### config.mk
export PLATFORM = ihp-sg13g2
export DESIGN_NAME = board_input_conditioner
export DESIGN_NICKNAME = d
export VERILOG_FILES = /design/src/rtl/board_input_conditioner.sv
export SDC_FILE = /design/constraint.sdc
export NUM_CORES = 1
export LEC_CHECK = 0
export BUFFER_PORTS_ARGS = -buffer_cell sg13g2_buf_2
export CAP_MARGIN = 0
export CORE_AREA = 25 25 311 314
export DETAILED_ROUTE_END_ITERATION = 10
export DIE_AREA = 0 0 336 339
export GPL_TIMING_DRIVEN = 0
export PLACE_DENSITY = 0.75
export SYNTH_ARGS = -nofsm -noshare
export SYNTH_HDL_FRONTEND = slang
export SYNTH_SLANG_ARGS = --single-unit
### constraint.sdc
create_clock -name clk_clk -period 1.68 [get_ports clk_clk]
set_input_delay 0.084 -clock clk_clk [delete_from_list [all_inputs] [get_ports clk_clk]]
set_output_delay 0.084 -clock clk_clk [all_outputs]
set_load 0.03 [all_outputs]
### src/rtl/board_input_conditioner.sv
// Conditions raw board KEY/SW pins for the button and switch PIOs: two-flop sync,
// counter debounce, registered press/release pulses and per-button auto-repeat.
module board_input_conditioner #(
  parameter int N_BTN           = 4,
  parameter int N_SW            = 10,
  parameter int DEBOUNCE_CYCLES = 500000,
  parameter int REPEAT_DELAY    = 25000000,
  parameter int REPEAT_PERIOD   = 5000000
) (
  input  logic             clk_clk,
  input  logic             reset_reset_n,
  input  logic [N_BTN-1:0] key_raw,
  input  logic [N_SW-1:0]  sw_raw,
  output logic [N_BTN-1:0] button_export,
  output logic [N_SW-1:0]  switch_export,
  output logic [N_BTN-1:0] press_pulse,
  output logic [N_BTN-1:0] release_pulse
);

  localparam int N_IN   = N_BTN + N_SW;
  localparam int CNT_W  = $clog2(DEBOUNCE_CYCLES);
  localparam int HC_MAX = (REPEAT_DELAY > REPEAT_PERIOD) ? REPEAT_DELAY : REPEAT_PERIOD;
  localparam int HC_W   = $clog2(HC_MAX + 1);

  localparam logic [CNT_W-1:0] CNT_LAST    = CNT_W'(DEBOUNCE_CYCLES - 1);
  localparam logic [HC_W-1:0]  DELAY_LAST  = HC_W'(REPEAT_DELAY - 1);
  localparam logic [HC_W-1:0]  PERIOD_LAST = HC_W'(REPEAT_PERIOD - 1);
  // Buttons idle high (active-low KEY), switches idle low.
  localparam logic [N_IN-1:0]  RST_VAL     = {{N_SW{1'b0}}, {N_BTN{1'b1}}};

  typedef enum logic [1:0] {
    ST_IDLE   = 2'd0,
    ST_DELAY  = 2'd1,
    ST_REPEAT = 2'd2
  } rep_state_e;

  logic [N_IN-1:0]  s1_q, s2_q, stable_q, stable_d;
  logic [CNT_W-1:0] cnt_q [N_IN];
  logic [CNT_W-1:0] cnt_d [N_IN];

  rep_state_e       state_q [N_BTN];
  rep_state_e       state_d [N_BTN];
  logic [HC_W-1:0]  hc_q [N_BTN];
  logic [HC_W-1:0]  hc_d [N_BTN];

  logic [N_BTN-1:0] fall_s, rise_s, rep_s;
  logic [N_BTN-1:0] press_q, press_d, release_q, release_d;

  // Synchroniser, debounce counters and stable levels.
  always_ff @(posedge clk_clk or negedge reset_reset_n) begin
    if (!reset_reset_n) begin
      s1_q     <= RST_VAL;
      s2_q     <= RST_VAL;
      stable_q <= RST_VAL;
      for (int i = 0; i < N_IN; i++) begin
        cnt_q[i] <= '0;
      end
    end else begin
      s1_q     <= {sw_raw, key_raw};
      s2_q     <= s1_q;
      stable_q <= stable_d;
      for (int i = 0; i < N_IN; i++) begin
        cnt_q[i] <= cnt_d[i];
      end
    end
  end

  // Per-bit debounce: accept s2 only after DEBOUNCE_CYCLES consecutive mismatches.
  always_comb begin
    stable_d = stable_q;
    for (int i = 0; i < N_IN; i++) begin
      cnt_d[i] = '0;
      if (s2_q[i] == stable_q[i]) begin
        cnt_d[i] = '0;
      end else if (cnt_q[i] == CNT_LAST) begin
        stable_d[i] = s2_q[i];
        cnt_d[i]    = '0;
      end else begin
        cnt_d[i] = cnt_q[i] + CNT_W'(1);
      end
    end
  end

  assign fall_s = stable_q[N_BTN-1:0] & ~stable_d[N_BTN-1:0];
  assign rise_s = ~stable_q[N_BTN-1:0] & stable_d[N_BTN-1:0];

  // Auto-repeat next state; a release wins over a coincident repeat expiry.
  always_comb begin
    for (int b = 0; b < N_BTN; b++) begin
      state_d[b] = state_q[b];
      hc_d[b]    = hc_q[b];
      rep_s[b]   = 1'b0;
      case (state_q[b])
        ST_IDLE: begin
          if (fall_s[b]) begin
            state_d[b] = ST_DELAY;
            hc_d[b]    = '0;
          end else begin
            state_d[b] = ST_IDLE;
          end
        end
        ST_DELAY: begin
          if (rise_s[b]) begin
            state_d[b] = ST_IDLE;
            hc_d[b]    = '0;
          end else if (hc_q[b] == DELAY_LAST) begin
            rep_s[b]   = 1'b1;
            state_d[b] = ST_REPEAT;
            hc_d[b]    = '0;
          end else begin
            hc_d[b] = hc_q[b] + HC_W'(1);
          end
        end
        ST_REPEAT: begin
          if (rise_s[b]) begin
            state_d[b] = ST_IDLE;
            hc_d[b]    = '0;
          end else if (hc_q[b] == PERIOD_LAST) begin
            rep_s[b] = 1'b1;
            hc_d[b]  = '0;
          end else begin
            hc_d[b] = hc_q[b] + HC_W'(1);
          end
        end
        default: begin
          state_d[b] = ST_IDLE;
          hc_d[b]    = '0;
        end
      endcase
    end
  end

  assign press_d   = fall_s | rep_s;
  assign release_d = rise_s;

  // Repeat FSM state and registered pulse outputs.
  always_ff @(posedge clk_clk or negedge reset_reset_n) begin
    if (!reset_reset_n) begin
      press_q   <= '0;
      release_q <= '0;
      for (int b = 0; b < N_BTN; b++) begin
        state_q[b] <= ST_IDLE;
        hc_q[b]    <= '0;
      end
    end else begin
      press_q   <= press_d;
      release_q <= release_d;
      for (int b = 0; b < N_BTN; b++) begin
        state_q[b] <= state_d[b];
        hc_q[b]    <= hc_d[b];
      end
    end
  end

  assign button_export = stable_q[N_BTN-1:0];
  assign switch_export = stable_q[N_IN-1:N_BTN];
  assign press_pulse   = press_q;
  assign release_pulse = release_q;

endmodule

### ihp-sg13g2_excerpts/config.mk
# From ihp-sg13g2/config.mk (excerpt)
# A value set with ?= is a default, which the design's own settings replace.
export DONT_USE_CELLS += \
sg13g2_lgcp_1 \
sg13g2_sighold \
sg13g2_slgcp_1 \
sg13g2_dfrbp_2
export MIN_ROUTING_LAYER    ?= Metal2
export MAX_ROUTING_LAYER    ?= Metal5
### ihp-sg13g2_excerpts/tech.lef
# From ihp-sg13g2/lef/sg13g2_tech.lef (excerpt)
LAYER Metal1
  TYPE ROUTING ;
  DIRECTION HORIZONTAL ;
  PITCH 0.42 ;
  WIDTH 0.16 ;
END Metal1
LAYER Metal2
  TYPE ROUTING ;
  DIRECTION VERTICAL ;
  PITCH 0.48 ;
  WIDTH 0.20 ;
END Metal2
LAYER Metal3
  TYPE ROUTING ;
  DIRECTION HORIZONTAL ;
  PITCH 0.42 ;
  WIDTH 0.20 ;
END Metal3
LAYER Metal4
  TYPE ROUTING ;
  DIRECTION VERTICAL ;
  PITCH 0.48 ;
  WIDTH 0.20 ;
END Metal4
LAYER Metal5
  TYPE ROUTING ;
  DIRECTION HORIZONTAL ;
  PITCH 0.42 ;
  WIDTH 0.20 ;
END Metal5
# From ihp-sg13g2/lef/sg13g2_stdcell.lef (excerpt)
SITE CoreSite
  CLASS CORE ;
  SIZE 0.48 BY 3.78 ;
END CoreSite
### ihp-sg13g2_excerpts/setRC.tcl
# From ihp-sg13g2/setRC.tcl (excerpt)
# kohm/um and pF/um, for estimates until the routed wires are extracted.
set_layer_rc -layer Metal2 -resistance 2.53519E-03 -capacitance 1.69121E-04
set_layer_rc -layer Metal3 -resistance 1.54329E-03 -capacitance 1.82832E-04
set_layer_rc -layer Metal4 -resistance 6.31424E-04 -capacitance 1.66454E-04
set_layer_rc -layer Metal5 -resistance 6.84051E-04 -capacitance 8.57431E-05
set_wire_rc -signal -resistance 2.07259E-03 -capacitance 1.73072E-04
set_wire_rc -clock -resistance 2.48603E-03 -capacitance 1.44812E-04
### ihp-sg13g2_excerpts/cells.lib
/* Excerpt of the cell library that the flow read, with its values unchanged. It holds, for a
   selection of cell families, the type with the most total area after synthesis (run 1). Some cells
   of the worst setup path after layout (run 1) are included. Some of that path's arcs have their
   delay table, in full. Everything else is left out. */
/* ihp-sg13g2/lib/sg13g2_stdcell_typ_1p20V_25C.lib */
library (sg13g2_stdcell_typ_1p20V_25C) {
  delay_model : table_lookup;
  capacitive_load_unit (1,pf);
  leakage_power_unit : "1pW";
  time_unit : "1ns";
  voltage_unit : "1V";
  input_threshold_pct_fall : 50;
  input_threshold_pct_rise : 50;
  nom_temperature : 25;
  nom_voltage : 1.2;
  output_threshold_pct_fall : 50;
  output_threshold_pct_rise : 50;
  slew_lower_threshold_pct_fall : 20;
  slew_lower_threshold_pct_rise : 20;
  slew_upper_threshold_pct_fall : 80;
  slew_upper_threshold_pct_rise : 80;
  operating_conditions (sg13g2_stdcell_typ_1p20V_25C) {
    process : 1;
    temperature : 25;
    voltage : 1.2;
  }
  lu_table_template (TIMING_DELAY_7x7ds1) {
    variable_1 : input_net_transition;
    variable_2 : total_output_net_capacitance;
  }
  cell (sg13g2_and4_1) {
    area : 14.5152;
    pin (X) {
      direction : "output";
      function : "(A*B*C*D)";
      max_capacitance : 0.3;
      timing () {
        related_pin : "A";
        timing_sense : positive_unate;
        timing_type : combinational;
        cell_rise (TIMING_DELAY_7x7ds1) {
          index_1 ("0.0186, 0.0966, 0.174, 0.3294, 0.6408, 1.263, 2.5074");
          index_2 ("0.001, 0.0234, 0.039, 0.0648, 0.108, 0.18, 0.3");
          values ( \
            "0.113783, 0.19665, 0.242218, 0.314731, 0.434768, 0.634549, 0.966897", \
            "0.14386, 0.227413, 0.2729, 0.345443, 0.465448, 0.665044, 0.997441", \
            "0.168425, 0.252895, 0.298685, 0.371451, 0.491633, 0.691146, 1.02355", \
            "0.205512, 0.291996, 0.338017, 0.410977, 0.531537, 0.730977, 1.06367", \
            "0.258575, 0.351427, 0.397371, 0.469836, 0.589715, 0.788515, 1.12142", \
            "0.332953, 0.439785, 0.486001, 0.559043, 0.678693, 0.87797, 1.20978", \
            "0.438103, 0.566954, 0.618976, 0.693217, 0.813993, 1.01386, 1.3455" \
          );
        }
      }
    }
    pin (A) {
      direction : "input";
      capacitance : 0.00236977;
    }
    pin (B) {
      direction : "input";
      capacitance : 0.00249579;
    }
    pin (C) {
      direction : "input";
      capacitance : 0.00249119;
    }
    pin (D) {
      direction : "input";
      capacitance : 0.00249915;
    }
  }
  cell (sg13g2_buf_1) {
    area : 7.2576;
    pin (X) {
      direction : "output";
      function : "A";
      max_capacitance : 0.3;
      timing () {
        related_pin : "A";
        timing_sense : positive_unate;
        timing_type : combinational;
        cell_fall (TIMING_DELAY_7x7ds1) {
          index_1 ("0.0186, 0.0966, 0.174, 0.3294, 0.6408, 1.263, 2.5074");
          index_2 ("0.001, 0.0234, 0.039, 0.0648, 0.108, 0.18, 0.3");
          values ( \
            "0.0526983, 0.107891, 0.142774, 0.200168, 0.296146, 0.455843, 0.722237", \
            "0.0854813, 0.142136, 0.177085, 0.234525, 0.330515, 0.491617, 0.756459", \
            "0.105421, 0.163464, 0.198522, 0.256115, 0.352066, 0.511884, 0.778005", \
            "0.132725, 0.194589, 0.229552, 0.287209, 0.383192, 0.54323, 0.809102", \
            "0.16867, 0.237272, 0.27227, 0.32979, 0.425438, 0.585066, 0.851331", \
            "0.212305, 0.292907, 0.329177, 0.387075, 0.482603, 0.641712, 0.908017", \
            "0.262584, 0.362418, 0.402889, 0.463657, 0.559591, 0.719389, 0.985341" \
          );
        }
      }
    }
    pin (A) {
      direction : "input";
      capacitance : 0.00226339;
    }
  }
  cell (sg13g2_dfrbpq_1) {
    area : 48.9888;
    cell_leakage_power : 510.516;
    pin (Q) {
      direction : "output";
      function : "IQ";
      max_capacitance : 0.3;
    }
    pin (CLK) {
      direction : "input";
      capacitance : 0.00276968;
    }
    pin (D) {
      direction : "input";
      capacitance : 0.00141962;
    }
    pin (RESET_B) {
      direction : "input";
      capacitance : 0.00508666;
    }
    ff (IQ,IQN) {
      clear : "RESET_B'";
      clocked_on : "CLK";
      next_state : "D";
    }
  }
  cell (sg13g2_nand4_1) {
    area : 10.8864;
    pin (Y) {
      direction : "output";
      function : "!(A*B*C*D)";
      max_capacitance : 0.3;
      timing () {
        related_pin : "B";
        timing_sense : negative_unate;
        timing_type : combinational;
        cell_fall (TIMING_DELAY_7x7ds1) {
          index_1 ("0.0186, 0.0966, 0.174, 0.3294, 0.6408, 1.263, 2.5074");
          index_2 ("0.001, 0.0234, 0.039, 0.0648, 0.108, 0.18, 0.3");
          values ( \
            "0.0712232, 0.249198, 0.371532, 0.573904, 0.912287, 1.4768, 2.41725", \
            "0.0971045, 0.281225, 0.404159, 0.607289, 0.945852, 1.51009, 2.45048", \
            "0.115536, 0.311595, 0.435433, 0.638403, 0.97753, 1.54208, 2.48256", \
            "0.142168, 0.366828, 0.495835, 0.701153, 1.0408, 1.60588, 2.54714", \
            "0.179651, 0.458491, 0.602686, 0.821321, 1.16821, 1.73442, 2.67545", \
            "0.235331, 0.597597, 0.774187, 1.02576, 1.4034, 1.98936, 2.93715", \
            "0.322433, 0.80121, 1.02814, 1.34115, 1.78887, 2.44142, 3.4374" \
          );
        }
      }
    }
    pin (A) {
      direction : "input";
      capacitance : 0.00287103;
    }
    pin (B) {
      direction : "input";
      capacitance : 0.00301034;
    }
    pin (C) {
      direction : "input";
      capacitance : 0.00302907;
    }
    pin (D) {
      direction : "input";
      capacitance : 0.00299934;
    }
  }
  cell (sg13g2_nor2_1) {
    area : 7.2576;
    cell_leakage_power : 82.9235;
    pin (Y) {
      direction : "output";
      function : "!(A+B)";
      max_capacitance : 0.3;
    }
    pin (A) {
      direction : "input";
      capacitance : 0.00304068;
    }
    pin (B) {
      direction : "input";
      capacitance : 0.00291906;
    }
  }
  cell (sg13g2_xnor2_1) {
    area : 14.5152;
    cell_leakage_power : 194.767;
    pin (Y) {
      direction : "output";
      function : "!(A^B)";
      max_capacitance : 0.3;
    }
    pin (A) {
      direction : "input";
      capacitance : 0.00562179;
    }
    pin (B) {
      direction : "input";
      capacitance : 0.00508831;
    }
  }
}
# Word level (Yosys, flattened, before mapping)

Cells that the tools add are included.

Add/sub/neg operators: 18
Multipliers: 0
Divide/modulo/power cells: 0
$lt $le $gt $ge: 0
Equality and inequality tests: 56
Shifts and indexed selects: 0
Mux-type cells: 100
Bitwise gates (word level): 15
Reduce and logical (&&, ||, !) cells: 18

Operators by type and width:

| cell                  | count |
|---|---|
| $mux 19               | 28 |
| $mux 25               | 20 |
| $pmux 25 s3           | 4 |
| $add 19x1->19 const B | 14 |
| $eq 19x19->1 const B  | 14 |
| $add 25x1->25 const B | 4 |
| $eq 25x23->1 const B  | 4 |
| $eq 25x25->1 const B  | 4 |
| $mux 1                | 28 |
| $reduce_and 2->1      | 14 |
| $mux 2                | 12 |
| $pmux 2 s3            | 4 |
| $ne 2x2->1 const B    | 8 |
| $eq 1x1->1            | 14 |
| $ne 3x3->1 const B    | 4 |
| $not 1->1             | 10 |
| $and 4x4->4           | 2 |
| $eq 2x1->1 const B    | 4 |
| $eq 2x2->1 const B    | 4 |
| $logic_not 2->1       | 4 |
| $not 4->4             | 2 |
| $pmux 1 s2            | 4 |
| $or 4x4->4            | 1 |

Bits in registers: 424
Bits in latches: 0
RAM bits: 0
ROM bits: 0
Input bits: 16
Output and inout port bits: 22
Logic and storage cells: 244
Memories: 0

# Longest topological paths before layout

Gate-level depths: netlist (run 1).

Depth in word-level cells: 7
Mapped depth: 13
Depth with buffers taken out: 7

# Worst setup path before layout (run 1)

OpenSTA, ideal clock, no wires.

Kind: reg2reg
Start: register cnt_q[199] (netlist name)
End: register hc_q[13] (netlist name)
Setup time: 0.125 ns
Arrival time: 1.269 ns
Data required time: 1.555 ns
Path slack: 0.286 ns
Cell stages (with the launch flop): 9
Period minus slack after synthesis: 1.394 ns
Path through: dfrbpq_1 -> buf_8 -> or4_1 -> or4_1 -> nor4_2 -> nor2_2 -> buf_8 -> or3_1 -> a21oi_1

Cells in the longest elaborated chain, start to end: 6

Ends and longest elaborated chain:

| element                                          | line   | text |
|---|---|---|
| start, declared                                  | 38     | `logic [CNT_W-1:0] cnt_q [N_IN];` |
| start signal, assigned by index                  | 63     | `cnt_q[i] <= cnt_d[i];` |
| $eq 19x19->1 *                                   | 75     | `end else if (cnt_q[i] == CNT_LAST) begin` |
| $mux 1 *                                         | 75     |  |
| $mux 1 *                                         | 73     | `if (s2_q[i] == stable_q[i]) begin` |
| $and 4x4->4 / $not 4->4 (equally long branches)  | 85, 84 |  |
| $mux 25, or another cell as far along            | 115    | `if (rise_s[b]) begin` |
| $pmux 25 s3 / $ne 2x2->1 (equally long branches) | n/a    |  |
| end signal, assigned by index                    | 150    | `hc_q[b] <= hc_d[b];` |
| end, declared                                    | 43     | `logic [HC_W-1:0] hc_q [N_BTN];` |

Every way passes the cells marked *; elsewhere a longest branch is shown, timed or not.
A chain may end at the register's enable or synchronous reset.

# Final worst setup path (run 1)

Start: register cnt_q[228] (netlist name)
End: register hc_q[69] (netlist name)

The elaborated chain is that of the path after synthesis.

# The excerpt's cells in the synthesized netlist (run 1)

Instances and area:

| library cell     | count | area of all instances (um^2) |
|---|---|---|
| dfrbpq_1         | 424   | 20771.3 |
| nor2_1           | 398   | 2888.5 |
| xnor2_1          | 165   | 2395.0 |
| buf_1            | 209   | 1516.8 |
| nand4_1          | 80    | 870.9 |
| and4_1           | 52    | 754.8 |
| other types (29) | 1108  | 11323.3 |
| total            | 2436  | 40520.6 |

# Cell delays on the worst setup path of the routed design (run 1)

With extracted wires. A load is pins plus wire; the timer also models wire resistance, so a delay can differ from the table's value at that load.

Kind: reg2reg
Launch clock arrival: 0.2810 ns

Arc by arc:

| library cell | pins   | edges      | input wire delay (ns) | slew at the input (ns) | fanout | output load (pF) | arc delay (ns) | arrival at the output (ns) |
|---|---|---|---|---|---|---|---|---|
| dfrbpq_1     | CLK->Q | rise->rise | 0.0000                | 0.0252                 | 1      | 0.0035           | 0.1667         | 0.4477 |
| buf_2        | A->X   | rise->rise | 0.0000                | 0.0260                 | 5      | 0.0209           | 0.0900         | 0.5377 |
| and4_1       | A->X   | rise->rise | 0.0002                | 0.0524                 | 1      | 0.0034           | 0.1356         | 0.6735 |
| buf_2        | A->X   | rise->rise | 0.0000                | 0.0401                 | 3      | 0.0130           | 0.0848         | 0.7583 |
| and2_1       | B->X   | rise->rise | 0.0001                | 0.0376                 | 1      | 0.0051           | 0.0911         | 0.8495 |
| buf_4        | A->X   | rise->rise | 0.0000                | 0.0349                 | 6      | 0.0248           | 0.0990         | 0.9485 |
| nand4_1      | B->Y   | rise->fall | 0.0002                | 0.0408                 | 1      | 0.0040           | 0.1023         | 1.0510 |
| buf_4        | A->X   | fall->fall | 0.0000                | 0.1052                 | 6      | 0.0326           | 0.1247         | 1.1756 |
| buf_4        | A->X   | fall->fall | 0.0007                | 0.0405                 | 3      | 0.0138           | 0.0818         | 1.2581 |
| buf_1        | A->X   | fall->fall | 0.0001                | 0.0258                 | 8      | 0.0441           | 0.1567         | 1.4150 |
| a21oi_1      | A2->Y  | fall->rise | 0.0010                | 0.1410                 | 1      | 0.0079           | 0.1370         | 1.5530 |
| xor2_1       | B->X   | rise->rise | 0.0001                | 0.0983                 | 1      | 0.0037           | 0.1222         | 1.6752 |
| and2_1       | B->X   | rise->rise | 0.0000                | 0.0601                 | 1      | 0.0027           | 0.0926         | 1.7679 |

Arrival time: 1.7679 ns
Data required time: 1.8477 ns
Path slack: 0.0798 ns

==> flow_summary.yaml, run 1 <==
synthesis:
  synthFlopType: "dfrbpq_1"
  synth.most_common_cell: "dfrbpq_1"
  synth_common_cells: "dfrbpq_1 (424), nor2_1 (398), buf_1 (209)"
  yosys_register_bits: 424
  syn_nets: 2452
  synth-seq-area-share: 0.513
  synth_area_leaders: "dfrbpq_1 (51%), nor2_1 (7.1%), xnor2_1 (5.9%), xor2_1 (5.3%), buf_1 (3.7%)"
  yosysWarningCount: 1
  avgSynthCellArea_um2: 16.6
  netlist_area_mm2: 0.0405
  synth_cell_types: 35
  netlist.area_leader.share: 0.513
  yosysTopAreaCell: "dfrbpq_1"
  synthCells: 2436
timing:
  period_minus_slack_ns: 1.60
  slew-limit-headroom: 0.853
  max_freq_mhz: 625
  drv_slew: 0
  worstMarginPinSlew_ns: 0.368
  setup_viol: 0
  hold_viol_final: 0
  finalCritPeriodShare: 0.953
  fin_skew_ns: 0.00926
  fin_tns_setup_ns: 0
  drv_fanout: 0
routing:
  drtAntennaViolNets: 0
  via_per_inst: 6.11
  wl_mm: 60.6
  route.detailed.drc: 0
  vias: 16319
  drt_iter0_drc: 801
  wl_per_cell_um: 22.7
  dr.pass1.iters: 4
floorplanning:
  ios: 38
  die_area_mm2: 0.114
  tap_cells: 0
  row_count: 76
  die_x_um: 336
  die_height_um: 339
  core_area_mm2: 0.0819
  start_util: 0.495
clock_network:
  cts_num_sinks: 424
  clk_pin_slew_ns: 0.03
  cts_tree: "done"
  insertion_delay_ns: 0.29
  clk_path_buf_depth: 3
  h-tree-depth: 3
  cts_inserted_buffers: 62
  root_buffer: "buf_16"
global_routing:
  grt_pass1_vias: 16804
  grt_use_total: 0.0686
  grt_max_degree: 9
  grt-ovfl-total: 0
  grt_pass1_wl_mm: 101
  antenna_found_initial: 0
critical_path:
  start_kind: "register"
  cp.required_ns: 1.85
  endpoint_kind: "register"
  cp_max_fo: 8
  critical_path_class: "reg2reg"
  crit_arrival_ns: 1.77
finish:
  antenna_cells: 0
  area_growth_pct: 11.0
  fin_util: 0.549
  nNetsFinal: 2684
  fin_area_mm2: 0.0450
  drive_gt1_frac: 0.0997
hold_path:
  min_path_type: "reg2reg"
power_and_ir_drop:
  powerDensity_mw_per_mm2: 506
  finalPower_uw: 22800
  p_leak_uw: 2.57
  ir_drop_uv: 10500
place:
  place_area_mm2: 0.0416
  port_buffers: 37
  globalplace.congestion: 0.467
  hpwl_mm: 43.3
job:
  cap_violations: 0
status:
  status: "complete, no violations"
cells by family (layout without fill, tap and decap cells):
group / after synthesis / after routing / synth area share
DFF: 424 / 424 / 0.513
xor gates and xnor gates: 314 / 314 / 0.112
AOI/OAI and AO/OA: 168 / 168 / 0.0416
and+or+nand+nor: 1099 / 1099 / 0.248
buffers and inverters: 419 / 652 / 0.0800
muxes: 12 / 12 / 0.00537
layout make-up:
| class | instances | area [um2] |
|---|---|---|
| multi-input combinational | 1593 | 16600 |
| inverter | 95 | 519 |
| timing repair buffer | 172 | 1490 |
| fill | 4327 | 36900 |
| clock buffer | 65 | 2950 |
| sequential | 424 | 20800 |
| buffer | 320 | 2700 |
cells in the final DEF, fill, tap and decap left out, drive strengths merged:
cell,n
nor4,72
a221oi,3
nor2,401
and4,52
nor3,38
nand3,128
nand3b,4
nand2,128
nor2b,18
xnor2,165
and3,13
o21ai,63
or3,32
or2,30
dlygate4sd3,14
a22oi,10
a21o,22
nand2b,28
mux2,12
nand4,80
or4,20
inv,95
buf,543
a21oi,70
xor2,149
dfrbpq,424
and2,55
stage by stage:
| stage | instances | hold slack, ns | setup WS (ns) |
|---|---|---|---|
| 4_1_cts | 2662 | 0.181 | 0.0101 |
| 5_1_grt | 2669 | 0.187 | -0.0198 |
| 6_report | 2669 | 0.190 | 0.0798 |
| 2_1_floorplan | 2436 | 0.116 | 0.286 |
| 3_3_place_gp | 2473 | 0.176 | -3.93 |
| 3_5_place_dp | 2581 | 0.175 | -0.167 |
flip-flops by register name, summed over array words and instances, names as in the netlist:
signal	count
stable_q	14
cnt_q	266
hc_q	100
press_pulse	4
release_pulse	4
s1_q	14
state_q	8
s2_q	14
worst paths after layout:
check / cells after the start / start / slack (ns) / to
max reg2reg: 12 / cnt_q[228] / 0.08 / hc_q[69]
max: 12 / cnt_q[228] / 0.08 / hc_q[69]
max in group asynchronous: 6 / reset_reset_n / 0.42 / hc_q[80]
min in group asynchronous: 3 / reset_reset_n / 0.52 / cnt_q[49]
min: 0 / s1_q[0] / 0.19 / s2_q[0]
min reg2reg: 0 / s1_q[0] / 0.19 / s2_q[0]
layer usage:
| layer | GRT usage | routed length, um | up-vias |
|---|---|---|---|
| Metal5 | 0 | 4 | - |
| Metal4 | 0.000886 | 1550 | 2 |
| Metal3 | 0.104 | 24600 | 287 |
| Metal2 | 0.176 | 34500 | 7324 |
| Metal1 | - | - | 8706 |
where the power goes:
group / total, uW / switching [uW] / internal, uW
Clock: 8530 / 2910 / 5620
Sequential: 13800 / 41.1 / 13800
Combinational: 421 / 279 / 142
Total: 22800 / 3230 / 19500
critical path, cell delays in order, from the launching register on:
cell	delay, ns
dfrbpq_1	0.17
buf_2	0.09
and4_1	0.14
buf_2	0.08
and2_1	0.09
buf_4	0.10
nand4_1	0.10
buf_4	0.12
buf_4	0.08
buf_1	0.16
a21oi_1	0.14
xor2_1	0.12
and2_1	0.09
timing repair:
item	4_1_cts	5_1_grt
endpoints found under the setup margin	29	53
hold buffers	14	0
gates resized for setup	6	18
pin swaps	2	7
cloned	0	0
hold endpoints to repair	14	0
setup buffers	3	10
Note: power is estimated with default switching activity, not from simulation.
==> inputs of run 2 (changes only) <==
- PLACE_DENSITY: 0.75 -> not set
- PLACE_DENSITY_LB_ADDON: not set -> 0.05
==> run 2 against run 1 <==
Critical path depth down 1. Final cell count about the same. Power fell by 0.12%. Routed wire length down 1.7%. Via count shrank 1.6%. Core utilization up 0.060 points. Maximum frequency rose by 0.69%. Non-clock buffer count rose by 2. Combinational power is 1% lower. Global-route usage unchanged. Largest cell class unchanged.
==> flow_summary.yaml, run 2 (synthesis gave the netlist of run 1 again) <==
status:
  status: "complete, no violations"
timing:
  fin_skew_ns: 0.00474
  drv_fanout: 0
  finalCritPeriodShare: 0.946
  hold_viol_final: 0
  period_minus_slack_ns: 1.59
  hold_slack_ns: 0.191
  slew-limit-headroom: 0.851
  max_freq_mhz: 629
  drv_slew: 0
  worstMarginPinSlew_ns: 0.374
  rsz0062_at_grt: "true"
  setup_viol: 0
finish:
  fin_util: 0.550
  final_cell_mix: "dfrbpq_1 (424), nor2_1 (397), buf_1 (315)"
  area_growth_pct: 11.1
  reg_top3: "cnt_q x266, hc_q x100"
  antenna_cells: 0
  drive_gt1_frac: 0.101
  largest_register_ffs: 266
  final_common_cell: "dfrbpq_1"
  layout.cells.non_filler: 2671
  nNetsFinal: 2686
  regMostFlops: "cnt_q"
critical_path:
  cpMaxStageDelayCell: "dfrbpq_1"
  endpoint_kind: "register"
  critical_path_class: "reg2reg"
  crit_chain: "buf_4 -> nand4_1 -> buf_4 -> nor4_2 -> buf_4 -> buf_2 -> nand4_1 -> a21oi_2 -> buf_1 -> nand3b_1 -> a21oi_1"
  cp_max_fo: 8
  crit_arrival_ns: 1.75
  crit_top_cell: "buf_4"
  reg2reg_setup_slack_ns: 0.09
  cp.required_ns: 1.84
  critPathMaxStageDelay_ns: 0.17
  start_kind: "register"
floorplanning:
  tap_cells: 0
  row_count: 76
  start_util: 0.495
  ios: 38
  die_area_mm2: 0.114
  core_area_mm2: 0.0819
  die_height_um: 339
  die_x_um: 336
clock_network:
  root_buffer: "buf_16"
  cts_tree: "done"
  clk_pin_slew_ns: 0.02
  h-tree-depth: 3
  cts_num_sinks: 424
  cts_inserted_buffers: 62
  clk_path_buf_depth: 3
  insertion_delay_ns: 0.29
power_and_ir_drop:
  ir_drop_uv: 45100
  finalPower_uw: 22700
  powerDensity_mw_per_mm2: 505
  p_leak_uw: 2.54
global_routing:
  grt_pass1_wl_mm: 99.8
  grt_max_degree: 9
  antenna_found_initial: 0
  grt_pass1_vias: 16751
  grt-ovfl-total: 0
  grt_use_total: 0.0686
place:
  hpwl_mm: 43.2
  placedCellCount: 2579
  globalplace.congestion: 0.467
  port_buffers: 37
job:
  cap_violations: 0
routing:
  dr.pass1.iters: 6
  via_per_inst: 6.01
  wl_mm: 59.6
  drt_iter0_drc: 730
  route.detailed.drc: 0
  drtAntennaViolNets: 0
  vias: 16050
  wl_per_cell_um: 22.3
hold_path:
  min_path_type: "reg2reg"
==> run 2: cell types whose count changed in the layout (fill, tap and decap cells not counted) <==
cell | before | now
buf_1 | 316 | 315
buf_2 | 133 | 134
buf_8 | 4 | 6
==> run 2: timing repair <==
item / CTS / global route
gates cloned: 0 / 0
setup endpoints to repair: 42 / 50
hold buffers: 14 / 0
pin swaps: 2 / 4
hold endpoints to repair: 14 / 0
setup buffers: 3 / 14
gates resized for setup: 9 / 16
==> run 2: power by group <==
group          total (uW)  switching [uW]  internal (uW)
sequential          13800            39.4          13800
combinational         417             276            141
clock                8510            2890           5620
==> run 2: final cells by class <==
| class | count | area (um2) |
|---|---|---|
| repair buffers | 174 | 1530 |
| plain buffers | 320 | 2700 |
| clock buffers | 65 | 2950 |
| inverters | 95 | 519 |
| flip-flops and latches | 424 | 20800 |
| fillers | 4427 | 36900 |
| multi-input cells | 1593 | 16600 |
==> run 2: metal layers <==
layer	wire, um	vias to the layer above	global-route usage
Metal5	8	-	0
Metal4	459	2	0.000258
Metal3	26700	119	0.112
Metal2	32400	7214	0.167
Metal1	-	8715	-
==> run 2: per-stage QoR <==
| stage | setup TNS [ns] | instance area [um2] | setup WS [ns] |
|---|---|---|---|
| after CTS | 0 | 44900 | 0.00129 |
| final | 0 | 45000 | 0.0907 |
| after detailed placement | -2.16 | 41600 | -0.225 |
| after global placement | -1620.44 | 40900 | -4.07 |
| after global routing | -0.000923 | 45000 | -0.000923 |
| after floorplan | 0 | 40500 | 0.286 |
==> run 2: final timing paths <==
| path | from | endpoint | cells past startpoint |
|---|---|---|---|
| worst max register to register | hc_q[0] | hc_q[23] | 11 |
| worst min register to register | s1_q[9] | s2_q[9] | 0 |
| worst max-delay path | hc_q[0] | hc_q[23] | 11 |
| min in group asynchronous | reset_reset_n | hc_q[55] | 3 |
| worst min-delay path | s1_q[9] | s2_q[9] | 0 |
| max in group asynchronous | reset_reset_n | cnt_q[187] | 6 |
==> run 2: worst max-delay path, delay by kind of cell, from the launching register on <==
family | cells | cell delay [ns]
AOI/OAI and AO/OA | 2 | 0.25
and+or+nand+nor | 4 | 0.48
DFF | 1 | 0.17
buffers and inverters | 5 | 0.57
==> inputs of run 3 (changes only) <==
--- a/config.mk
+++ b/config.mk
@@ -8,7 +8,9 @@
 export BUFFER_PORTS_ARGS = -buffer_cell sg13g2_buf_2
 export CAP_MARGIN = 0
-export CORE_AREA = 25 25 311 314
+export CELL_PAD_IN_SITES_DETAIL_PLACEMENT = 0
+export CELL_PAD_IN_SITES_GLOBAL_PLACEMENT = 2
+export CORE_AREA = 25 25 333 336
 export DETAILED_ROUTE_END_ITERATION = 10
-export DIE_AREA = 0 0 336 339
+export DIE_AREA = 0 0 358 361
 export GPL_TIMING_DRIVEN = 0
 export PLACE_DENSITY_LB_ADDON = 0.05
==> constraint.sdc (replaced) <==
create_clock -name clk_clk -period 1.5 [get_ports clk_clk]
set_input_delay 0.225 -clock clk_clk [delete_from_list [all_inputs] [get_ports clk_clk]]
set_output_delay 0.225 -clock clk_clk [all_outputs]
set_load 0.03 [all_outputs]
==> run 3 against run 2 <==
Critical path type unchanged. Non-clock buffer count is 31 higher. Clock power is 13% higher. Cell area is 2.0% higher. Maximum frequency is 9.1% higher.
==> flow_summary.yaml, run 3 (synthesis gave the netlist of run 1 again) <==
status:
  status: "complete, no violations"
finish:
  final_common_cell: "dfrbpq_1"
  reg_top3: "cnt_q x266, hc_q x100"
  drive_gt1_frac: 0.131
  layout.cells.non_filler: 2702
  regMostFlops: "cnt_q"
  antenna_cells: 0
  area_growth_pct: 13.3
  fin_util: 0.488
  largest_register_ffs: 266
  nNetsFinal: 2717
  final_cell_mix: "dfrbpq_1 (396), nor2_1 (392), buf_1 (338)"
global_routing:
  grt_max_degree: 9
  grt_pass1_wl_mm: 106
  grt_use_total: 0.0646
  antenna_found_initial: 0
  grt_pass1_vias: 17156
  grt-ovfl-total: 0
critical_path:
  crit_arrival_ns: 1.62
  endpoint_kind: "register"
  cp.required_ns: 1.67
  start_kind: "register"
  critical_path_class: "reg2reg"
  cp_max_fo: 8
floorplanning:
  row_count: 81
  start_util: 0.431
  tap_cells: 0
  die_area_mm2: 0.129
  die_x_um: 358
  ios: 38
  core_area_mm2: 0.0941
  die_height_um: 361
timing:
  setup_slack_ns: 0.0438
  hold_viol_final: 0
  fin_skew_ns: 0.00702
  hold_slack_ns: 0.0660
  drv_fanout: 0
  setup_viol: 0
  drv_slew: 0
  max_freq_mhz: 687
  period_minus_slack_ns: 1.46
  slew-limit-headroom: 0.868
  rsz0062_at_grt: "true"
  finalCritPeriodShare: 0.971
  worstMarginPinSlew_ns: 0.331
place:
  placedCellCount: 2577
  place_ws_ns: -0.363
  globalplace.congestion: 0.468
  hpwl_mm: 45.4
  port_buffers: 37
power_and_ir_drop:
  p_comb_frac: 0.018
  p_sw_uw: 3690
  clkPwrFrac: 0.376
  p_leak_uw: 3.25
  ir_drop_uv: 10100
  p_seq_frac: 0.605
  finalPower_uw: 25600
  powerDensity_mw_per_mm2: 557
  intPower_uw: 21900
  swShare: 0.144
clock_network:
  cts_num_sinks: 424
  cts_inserted_buffers: 62
  clk_path_buf_depth: 3
  h-tree-depth: 3
  clk_pin_slew_ns: 0.02
  cts_tree: "done"
  insertion_delay_ns: 0.29
  root_buffer: "buf_16"
job:
  cap_violations: 0
routing:
  route.detailed.drc: 0
  dr.pass1.iters: 4
  wl_per_cell_um: 23.7
  wl_mm: 64.0
  via_per_inst: 5.90
  drt_iter0_drc: 577
  drtAntennaViolNets: 0
  vias: 15954
hold_path:
  min_path_type: "in2reg"
run 3: changes by cell type in the layout (fill, tap and decap cells not counted), moves of 16 or more:
cell / before / now
buf_1: 315 / 338
a21oi_1: 60 / 44
dfrbpq_1: 424 / 396
dfrbpq_2: 0 / 28
a21oi_2: 10 / 26
run 3: power by group through the flow:
| stage | clock [uW] | combinational (uW) | sequential (uW) |
|---|---|---|---|
| floorplan | 0 | 189 | 15600 |
| global placement | 0 | 399 | 15800 |
| detailed placement | 0 | 467 | 15600 |
| CTS | 9830 | 488 | 15500 |
| global route | 10200 | 536 | 15500 |
| finish | 9620 | 467 | 15500 |
run 3: layer usage:
layer / vias up / GRT usage / wire (um)
Metal1: 8769 / - / -
Metal2: 7153 / 0.151 / 34400
Metal3: 32 / 0.111 / 29500
Metal4: 0 / 0 / 105
Metal5: - / 0 / 0
run 3: cell type report:
class / instances / area [um2]
plain buffers: 282 / 2480
clock buffers: 65 / 2950
fillers: 5433 / 48200
inverters: 95 / 519
multi-input cells: 1593 / 16900
flip-flops and latches: 424 / 20800
repair buffers: 243 / 2260
run 3: path summary, 6_finish.rpt:
kind / start / to / slack (ns) / cells after the start
min reg2reg: s1_q[10] / s2_q[10] / 0.19 / 0
min in group asynchronous: reset_reset_n / cnt_q[90] / 0.57 / 3
max reg2reg: cnt_q[248] / hc_q[88] / 0.04 / 11
max in group asynchronous: reset_reset_n / hc_q[46] / 0.12 / 6
min: key_raw[3] / s1_q[3] / 0.07 / 2
max: cnt_q[248] / hc_q[88] / 0.04 / 11
run 3: through the flow:
stage | cell area, um2 | TNS (ns)
6_report | 45900 | 0
5_1_grt | 45900 | -0.473
4_1_cts | 45300 | 0
3_5_place_dp | 41600 | -27.65
3_3_place_gp | 40900 | -1804.78
2_1_floorplan | 40500 | 0
run 3: timing repair:
item,in CTS,in global routing
hold buffers,13,0
pin swaps,17,73
setup buffers,35,55
setup endpoints to repair,93,137
gates cloned,0,0
endpoints found under the hold margin,13,0
gates resized for setup,57,95
run 3: critical path: stages, from the launching register on:
cell      delay (ns)
dfrbpq_2        0.19
and4_1          0.17
nand4_1         0.13
buf_2           0.12
nor3_2          0.09
buf_4           0.12
buf_16          0.08
o21ai_1         0.06
buf_4           0.09
buf_8           0.08
or3_1           0.14
a21oi_2         0.06
